**src/rtl/logic_gate_pipe.sv**
```systemverilog
// logic_gate_pipe
//   Registered bitwise gate with valid/ready output stage. Single mode returns
//   a op b one cycle after the beat is accepted. Chain mode folds ACC_LEN
//   accepted beats into one result: the first beat computes a op b, and each
//   later beat combines the running accumulator with b using the op latched
//   on the first beat.
//
// Ports
//   clk        clock, rising edge
//   rst_n      synchronous active-low reset
//   in_valid   input beat offered
//   in_ready   beat can be accepted this cycle (output register free or freeing)
//   a, b       WIDTH-bit operands (a ignored on chain beats after the first)
//   op         000 AND, 001 OR, 010 XOR, 011 NAND, 100 NOR, 101 XNOR,
//              110 NOT a, 111 BUF a
//   chain_en   1 = chain mode; sampled on a chain's first beat only
//   out_valid  out_y holds a result
//   out_ready  consumer accepts the result
//   out_y      WIDTH-bit result
//   busy       chain in progress
//
// state | meaning
// IDLE  | no chain open; next accepted beat is single or starts a chain
// ACCUM | chain open; acc holds the partial result, cnt counts accepted beats
module logic_gate_pipe #(
    parameter int WIDTH   = 8,
    parameter int ACC_LEN = 4
) (
    input  logic             clk,
    input  logic             rst_n,
    input  logic             in_valid,
    output logic             in_ready,
    input  logic [WIDTH-1:0] a,
    input  logic [WIDTH-1:0] b,
    input  logic [2:0]       op,
    input  logic             chain_en,
    output logic             out_valid,
    input  logic             out_ready,
    output logic [WIDTH-1:0] out_y,
    output logic             busy
);

    localparam int CW = (ACC_LEN > 1) ? $clog2(ACC_LEN) : 1;
    localparam logic [CW-1:0] CNT_LAST = CW'(ACC_LEN - 1);
    localparam logic [CW-1:0] CNT_ONE  = CW'(1);
    localparam logic          CHAIN_OK = (ACC_LEN > 1);

    localparam logic [0:0] IDLE  = 1'b0;
    localparam logic [0:0] ACCUM = 1'b1;

    logic [0:0]       state;
    logic [CW-1:0]    cnt;
    logic [WIDTH-1:0] acc;
    logic [2:0]       op_l;

    logic             accept;
    logic             start_chain;
    logic             final_beat;
    logic             load_out;
    logic [WIDTH-1:0] lhs;
    logic [WIDTH-1:0] next_val;
    logic [2:0]       op_sel;

    function automatic logic [WIDTH-1:0] gate(input logic [WIDTH-1:0] x,
                                              input logic [WIDTH-1:0] y,
                                              input logic [2:0]       sel);
        logic [WIDTH-1:0] r;
        case (sel)
            3'b000:  r = x & y;
            3'b001:  r = x | y;
            3'b010:  r = x ^ y;
            3'b011:  r = ~(x & y);
            3'b100:  r = ~(x | y);
            3'b101:  r = ~(x ^ y);
            3'b110:  r = ~x;
            default: r = x;
        endcase
        return r;
    endfunction

    assign busy     = (state == ACCUM);
    assign in_ready = !out_valid || out_ready;
    assign accept   = in_valid && in_ready;

    // Inside a chain the accumulator replaces a and the latched op replaces op.
    assign lhs      = busy ? acc  : a;
    assign op_sel   = busy ? op_l : op;
    assign next_val = gate(lhs, b, op_sel);

    assign start_chain = accept && !busy && chain_en && CHAIN_OK;
    assign final_beat  = busy && (cnt == CNT_LAST);
    assign load_out    = accept && (busy ? final_beat : !start_chain);

    always_ff @(posedge clk) begin
        if (!rst_n) begin
            state     <= IDLE;
            cnt       <= '0;
            acc       <= '0;
            op_l      <= '0;
            out_y     <= '0;
            out_valid <= 1'b0;
        end else begin
            // A load in the same cycle as a consume keeps out_valid high.
            if (load_out) begin
                out_y     <= next_val;
                out_valid <= 1'b1;
            end else if (out_ready) begin
                out_valid <= 1'b0;
            end

            if (start_chain) begin
                acc   <= next_val;
                op_l  <= op;
                cnt   <= CNT_ONE;
                state <= ACCUM;
            end else if (accept && busy) begin
                if (final_beat) begin
                    cnt   <= '0;
                    state <= IDLE;
                end else begin
                    acc <= next_val;
                    cnt <= cnt + CNT_ONE;
                end
            end
        end
    end

endmodule

```
**config.mk**
```make
export PLATFORM = ihp-sg13g2
export DESIGN_NAME = logic_gate_pipe
export DESIGN_NICKNAME = d
export VERILOG_FILES = /design/src/rtl/logic_gate_pipe.sv
export SDC_FILE = /design/constraint.sdc
export NUM_CORES = 1
export LEC_CHECK = 0
export BUFFER_PORTS_ARGS = -buffer_cell sg13g2_buf_2
export CAP_MARGIN = 20
export CORE_MARGIN = 20
export CORE_UTILIZATION = 45
export CTS_CLUSTER_DIAMETER = 40
export DETAILED_ROUTE_END_ITERATION = 8
export GPL_TIMING_DRIVEN = 0
export PLACE_DENSITY = 0.67
export SLEW_MARGIN = 20
export SYNTH_ARGS = -nofsm -noshare
export SYNTH_HDL_FRONTEND = slang
export SYNTH_SLANG_ARGS = --single-unit
```
**constraint.sdc**
```tcl
create_clock -name clk -period 3.6 [get_ports clk]
set_clock_uncertainty 0.2 [all_clocks]
set_input_delay 0.72 -clock clk [delete_from_list [all_inputs] [get_ports clk]]
set_output_delay 0.72 -clock clk [all_outputs]
set_load 0.01 [all_outputs]
```
==> results.ini, run 1 <==
[run_status]
status = finished clean

[detailed_routing]
drtIter0Drc = 61
drc = 0
via_per_inst = 5.81
postRouteAntennaNets = 0
drt-metal2-wl_um = 3300
metal3_length_um = 2700
metal4_length_um = 56
drt-total-wl_um = 6050
firstDrtPassIters = 4
routedWlPerCell_um = 23.8
via_count = 1477

[grt]
grt_pass1_vias = 1591
antenna_found_initial = 0
grt_use_total_pct = 5.65
grt-ovfl-total = 0
grt_max_degree = 9
grt_pass1_wl_um = 9890

[worst_setup_path]
r2r_cells = 9
cp-end-kind = flip-flop
path_class = reg -> reg
crit_chain = buf_16 > buf_1 > mux2_2 > buf_4 > buf_1 > nand2_1 > a221oi_1 > mux2_1 > a21o_1
crit_buf_inv = 4
crit_slowest_cell = dfrbpq_1
slowest_delay_ns = 0.23
cpMostUsedCell = buf_1
required_ns = 3.47
path_delay_family = buffers and inverters
critical_path.max_fanout = 8
arrival_ns = 1.89
start_kind = flip-flop
worstSetupPathDepth = 9

[clocking]
htree_levels = 2
clock_tree.buffer_depth = 2
cts_made_buffers = 5
cts_root_buffer = buf_4
ctsHoldBuffers = 0
clkTransAtPathRegs_ns = 0.04
cts_tree = done
clkLatencyLatePin_ns = 0.19
cts_resized = 0
clock-sinks = 23
cts_setup_buffers = 0

[hold_path]
min_path_type = reg -> reg
holdPathStages = 2

[placed_design]
gp_congestion = 0.509
portBuffers = 34
pre_cts_slack_ns = 1.40
dp_hpwl_um = 5010
placedCellCount = 248

[final_layout]
regArea_mm2 = 0.00113
fillers = 389
drive_above_1_share_pct = 20.1
fin_nets = 279
instances_no_fill = 254
antennaDiodeCount = 0
areaGrowthSynthToFinish_pct = 19.6
multi_input_area_mm2 = 0.00174

[timing]
fin_crit_ns = 2.02
max_freq_mhz = 496
rsz0062_at_grt = no
worst_pin_slew_ns = 0.319
hold_viol_final = 0
slew_violations = 0
fin_crit_sh_pct = 56.0
finalSetupViolCount = 0
tns_ns = 0
drv_fanout = 0
relSlewSlack_pct = 87.3
final.setup.worst_slack_ns = 1.58

[power_and_ir_drop]
p_int_w = 0.000485
p_comb_share_pct = 21.5
p_seq_share_pct = 61.2
switchingPower_w = 0.000127
clkPwrFrac_pct = 17.3
switching_share_pct = 20.7
peakVddDrop_mv = 2.93
power_density_mw_per_mm2 = 166
p_leak_nw = 193

[logic_synthesis]
postSynthCellCount = 184
netlist.area_leader.share_pct = 36.5
seq_area_frac_synth_pct = 36.5
yosysTopAreaCell = dfrbpq_1
yosys-top-cells-area = dfrbpq_1 (36%), mux4_1 (9.9%), a221oi_1 (8.0%)
synth_area_per_cell_um2 = 16.8
yosysMostFrequentCell = dfrbpq_1
synth_flop_cell = dfrbpq_1
ys_top_cells_by_count = dfrbpq_1 (23), o21ai_1 (22), nor2_1 (20)
yosysWarnings = 1
yosysUniqueCellTypes = 27
syn_area_mm2 = 0.00309
yosys_register_bits = 23

[floorplanning]
row_count = 21
n_tap_cell = 0
die_area_mm2 = 0.0151
start_util_pct = 47.1
num_io_pins = 35
die-height_um = 123
core-area_mm2 = 0.00655
die_width_um = 123

[flow_run]
drv_cap = 0

## sequential cells by signal, summed over array words and instances (netlist names)
| name | cells |
|---|---|
| out_valid | 1 |
| busy | 1 |
| acc | 8 |
| op_l | 3 |
| cnt | 2 |
| out_y | 8 |
## worst paths after layout
path	startpoint	end	slack (ns)
hold / removal	out_y[6]$_SDFFE_PN0P_	out_y[6]$_SDFFE_PN0P_	0.08
hold reg to reg	out_y[6]$_SDFFE_PN0P_	out_y[6]$_SDFFE_PN0P_	0.08
setup reg to reg	busy$_SDFFE_PN0P_	acc[4]$_SDFFE_PN0P_	1.58
setup / recovery	busy$_SDFFE_PN0P_	acc[4]$_SDFFE_PN0P_	1.58
## cell families after synthesis
logic type / count (synthesis) / share of synthesized area, %
simple gates: 72 / 20.7
compound gates: 46 / 16.8
mux: 23 / 18.8
flops: 23 / 36.5
buf+inv: 19 / 6.99
other cells: 1 / 0.235
## stage by stage
| step | hold slack [ns] | util, % | cell area [um^2] | power [W] |
|---|---|---|---|---|
| 4_1_cts | 0.0894 | 56.4 | 3690 | 0.000617 |
| 5_1_grt | 0.106 | 56.4 | 3690 | 0.000639 |
| 3_3_place_gp | 0.0700 | 54.3 | 3560 | 0.000506 |
| 2_1_floorplan | 0.0724 | - | 3250 | 0.000469 |
| 6_report | 0.0843 | 56.4 | 3690 | 0.000612 |
| 3_5_place_dp | 0.0774 | 55.2 | 3620 | 0.000511 |
## worst reg2reg max path, stage by stage (launching register included)
cell and delay (ns):
dfrbpq_1 0.23, buf_16 0.09, buf_1 0.22, mux2_2 0.19
buf_4 0.09, buf_1 0.16, nand2_1 0.23, a221oi_1 0.23
mux2_1 0.16, a21o_1 0.11
## power by group through the flow
stage               logic [W]  registers [W]  clock network, W
floorplan           0.0000899       0.000379                 0
global placement     0.000127       0.000379                 0
detailed placement   0.000131       0.000380                 0
CTS                  0.000132       0.000375          0.000110
global route         0.000145       0.000376          0.000119
finish               0.000131       0.000375          0.000106
## area by class of cell
cell class / count / share of cell area [%]
Sequential cell: 23 / 30.5
Tie cell: 23 / 4.52
Multi-Input combinational cell: 141 / 47.1
Clock buffer: 5 / 1.96
Timing Repair Buffer: 42 / 9.92
Buffer: 11 / 4.67
Inverter: 8 / 1.18
Clock inverter: 1 / 0.147
## layout by cell type, fill, tap and decap left out, drive strengths merged
| cell type | count |
|---|---|
| a22oi | 1 |
| o21ai | 22 |
| a21oi | 4 |
| and4 | 7 |
| tiehi | 23 |
| nand3 | 3 |
| inv | 9 |
| nand2 | 17 |
| mux4 | 8 |
| nand2b | 5 |
| nand3b | 1 |
| buf | 58 |
| mux2 | 15 |
| and3 | 2 |
| dfrbpq | 23 |
| nand4 | 1 |
| nor2 | 20 |
| a21o | 2 |
| and2 | 12 |
| a221oi | 17 |
| nor2b | 4 |
## routing by layer
layer / share of wire, % / up-vias / GRT usage [%]
Metal5: 0 / - / 0
Metal4: 0.93 / 0 / 0
Metal3: 45 / 13 / 9.09
Metal2: 54 / 641 / 14.2
Metal1: - / 823 / -
(Power assumes the default switching activity.)
==> inputs of run 2 (changes only) <==
Settings changed: PLACE_DENSITY 0.67 to 0.69.
Clock period 3.6 ns to 1.8 ns, I/O delays scaled along.
==> results.ini, run 2 (synthesis results as in run 1) <==
[worst_setup_path]
required_ns = 1.66
reg2reg_slack_ns = 0.14
arrival_ns = 1.52
start_kind = flip-flop
cp-end-kind = flip-flop
startpoint = busy$_SDFFE_PN0P_
rr_startpoint = busy$_SDFFE_PN0P_
critical_path.max_fanout = 8
path_class = reg -> reg

[clocking]
clkTransAtPathRegs_ns = 0.05
cts_root_buffer = buf_4
htree_levels = 2
ctsHoldBuffers = 0
cts_tree = done
clock-sinks = 23
clkLatencyLatePin_ns = 0.19
cts_made_buffers = 5
clock_tree.buffer_depth = 2

[grt]
grt_max_degree = 9
grt-ovfl-total = 0
grt_pass1_vias = 1655
antenna_found_initial = 0
grt_use_total_pct = 5.98
grt_pass1_wl_um = 10300

[placed_design]
dp_hpwl_um = 5020
gp_congestion = 0.505
placedCellCount = 248
portBuffers = 34

[floorplanning]
n_tap_cell = 0
start_util_pct = 47.1
die_width_um = 123
die-height_um = 123
die_area_mm2 = 0.0151
num_io_pins = 35
core-area_mm2 = 0.00655
row_count = 21

[final_layout]
drive_above_1_share_pct = 23.6
largestRegisters = acc (8), out_y (8), op_l (3)
areaGrowthSynthToFinish_pct = 22.8
fin_nets = 284
final_util_pct = 57.9
final_cell_mix = buf_2 (40), tiehi (23), o21ai_1 (22), dfrbpq_1 (22), nor2_1 (20)
antennaDiodeCount = 0
instances_no_fill = 259
layout_commonest_cell = buf_2

[timing]
slew_violations = 0
fin_crit_ns = 1.66
fin_crit_sh_pct = 92.0
rsz0062_at_grt = no
hold_viol_final = 0
max_freq_mhz = 604
tns_ns = 0
finalSetupViolCount = 0
drv_fanout = 0
relSlewSlack_pct = 92.2
worst_pin_slew_ns = 0.196

[power_and_ir_drop]
power.total_w = 0.00124
peakVddDrop_mv = 2.09
p_leak_nw = 193
power_density_mw_per_mm2 = 327

[hold_path]
min_from = out_y[3]$_SDFFE_PN0P_
min_path_type = reg -> reg

[detailed_routing]
firstDrtPassIters = 4
via_per_inst = 5.97
postRouteAntennaNets = 0
via_count = 1547
drc = 0
drt-total-wl_um = 6360
routedWlPerCell_um = 24.6
drtIter0Drc = 84

[run_status]
status = finished clean

[flow_run]
drv_cap = 0

[run 2: repair_timing]
item                       CTS  global route
hold endpoints to repair     0             0
pin swaps                    0             4
setup endpoints to repair   17            16
gates resized for setup      9             7
setup buffers                4             1
[run 2: worst paths after layout]
kind	endpoint	cells after the start
max	acc[6]$_SDFFE_PN0P_	10
min	out_y[3]$_SDFFE_PN0P_	2
max reg2reg	acc[6]$_SDFFE_PN0P_	10
min reg2reg	out_y[3]$_SDFFE_PN0P_	2
[run 2: metrics by stage]
stage	instance area, um^2	hold slack [ns]	setup slack, ns
2_1_floorplan	3250	0.0724	0.369
3_3_place_gp	3560	0.0716	0.112
3_5_place_dp	3620	0.0752	-0.233
4_1_cts	3750	0.0870	0.0274
5_1_grt	3800	0.101	0.0347
6_report	3800	0.0850	0.145
[run 2: where the power goes]
part,internal (W),total (W),switching [W]
clock network,0.000104,0.000213,0.000109
logic,0.000141,0.000277,0.000136
registers,0.000736,0.000750,0.0000144
total,0.000981,0.00124,0.000260
[run 2: worst max-delay path, cell delays in order, from the launching register on]
cell	delay, ns
dfrbpq_2	0.21
buf_16	0.08
buf_8	0.08
mux2_1	0.15
buf_8	0.09
buf_8	0.07
buf_4	0.11
mux4_1	0.14
a221oi_1	0.16
o21ai_1	0.14
o21ai_1	0.12
[run 2: routing by layer]
metal	global-route usage, %	up-vias	wire (um)
Metal5	0	-	0
Metal4	0	0	186
Metal3	9.25	36	2850
Metal2	15.5	674	3330
Metal1	-	837	-
[run 2: final cells by class]
class                           count  area (um^2)
Timing Repair Buffer               47          445
Clock buffer                        5         72.6
Fill cell                         369         2760
Clock inverter                      1         5.44
Multi-Input combinational cell    141         1750
Tie cell                           23          167
Buffer                             11          181
Inverter                            8         43.5
Sequential cell                    23         1130
==> inputs of run 3 (changes only) <==
Settings changed: CORE_ASPECT_RATIO from default to 0.75, PLACE_DENSITY 0.69 to 0.67.
Clock period 1.8 ns to 1.85 ns, I/O delays scaled along.
==> results.ini, run 3 (synthesis results as in run 1) <==
[detailed_routing]
via_per_inst = 5.67
drt-total-wl_um = 6150
routedWlPerCell_um = 24.0
drt-metal2-wl_um = 3260
metal4_length_um = 95
drc = 0
postRouteAntennaNets = 0
metal3_length_um = 2790
firstDrtPassIters = 4
top_layer = Metal4
via_count = 1452
drtIter0Drc = 57

[floorplanning]
start_util_pct = 47.5
core-area_mm2 = 0.00650
die_area_mm2 = 0.0152
die-height_um = 112
die_width_um = 136
num_io_pins = 35
n_tap_cell = 0
row_count = 18

[final_layout]
drive_above_1_share_pct = 24.2
fin_area_mm2 = 0.00375
areaGrowthSynthToFinish_pct = 21.3
fin_nets = 281
final_cell_mix = buf_2 (43), tiehi (23), o21ai_1 (22), dfrbpq_1 (22), nor2_1 (20)
layout_commonest_cell = buf_2
largestRegisters = acc (8), out_y (8), op_l (3)
final_util_pct = 57.6
fillers = 366
antennaDiodeCount = 0

[power_and_ir_drop]
power_density_mw_per_mm2 = 320
peakVddDrop_mv = 3.51
p_leak_nw = 192

[placed_design]
dp_hpwl_um = 5150
place_area_mm2 = 0.00362
portBuffers = 34
gp_congestion = 0.483

[clocking]
clkTransAtPathRegs_ns = 0.04
htree_levels = 2
clkLatencyLatePin_ns = 0.19
cts_root_buffer = buf_4
cts_made_buffers = 5
clock_tree.buffer_depth = 2
ctsHoldBuffers = 0
cts_tree = done
clock-sinks = 23

[timing]
finalSetupViolCount = 0
drv_fanout = 0
hold_viol_final = 0
slew_violations = 0
rsz0062_at_grt = no
fin_crit_sh_pct = 92.7
max_freq_mhz = 583
relSlewSlack_pct = 91.9
worst_pin_slew_ns = 0.204
fin_crit_ns = 1.72

[grt]
grt_pass1_vias = 1629
antenna_found_initial = 0
grt-ovfl-total = 0
grt_use_total_pct = 5.89
grt_max_degree = 9
grt_pass1_wl_um = 10000

[run_status]
status = finished clean

[worst_setup_path]
critical_path.max_fanout = 8
required_ns = 1.71
start_kind = flip-flop
path_class = reg -> reg
cp-end-kind = flip-flop
arrival_ns = 1.57

[flow_run]
drv_cap = 0

[hold_path]
min_path_type = reg -> reg

run 3: report_power, final:
part	switching (W)	internal, W	total (W)
sequential	0.0000143	0.000716	0.000730
combinational	0.000128	0.000132	0.000260
clock	0.000107	0.000101	0.000208
run 3: layer usage:
layer	global-route usage, %	vias up
Metal1	-	831
Metal2	14.3	608
Metal3	9.77	13
Metal4	0	0
Metal5	0	-
run 3: repair_timing:
action | in CTS | in global routing
hold endpoints to repair | 0 | 0
gates resized for setup | 8 | 3
setup buffers | 2 | 0
endpoints found under the setup margin | 16 | 16
run 3: layout make-up:
cell class | instances | area [um^2] | share of cell area (%)
Multi-Input combinational cell | 141 | 1750 | 46.8
Sequential cell | 23 | 1130 | 30.1
Timing Repair Buffer | 44 | 405 | 10.8
Buffer | 11 | 172 | 4.60
Tie cell | 23 | 167 | 4.46
Clock buffer | 5 | 72.6 | 1.94
Inverter | 8 | 43.5 | 1.16
Clock inverter | 1 | 5.44 | 0.145
run 3: path summary, 6_finish.rpt:
kind | start | end | slack, ns | cells past startpoint
max | busy$_SDFFE_PN0P_ | out_y[1]$_SDFFE_PN0P_ | 0.13 | 10
min | out_y[5]$_SDFFE_PN0P_ | out_y[5]$_SDFFE_PN0P_ | 0.08 | 2
max reg2reg | busy$_SDFFE_PN0P_ | out_y[1]$_SDFFE_PN0P_ | 0.13 | 10
min reg2reg | out_y[5]$_SDFFE_PN0P_ | out_y[5]$_SDFFE_PN0P_ | 0.08 | 2
run 3: critical path, stage by stage (launching register included):
cell and delay, ns:
dfrbpq_2 0.21, buf_16 0.08, buf_4 0.10, mux2_1 0.14, buf_4 0.12, buf_8 0.08
buf_2 0.13, mux4_1 0.15, a221oi_1 0.15, o21ai_1 0.12, o21ai_1 0.10
run 3: per-stage QoR:
stage	std cells	worst slack [ns]	hold slack (ns)	TNS, ns	total power [W]
after floorplan	206	0.409	0.0724	0	0.000913
after global placement	240	0.209	0.0717	0	0.000985
after detailed placement	248	-0.163	0.0757	-2.19	0.000994
after CTS	256	0.0409	0.0876	0	0.00121
after global routing	256	0.00665	0.0979	0	0.00126
final	256	0.135	0.0825	0	0.00120
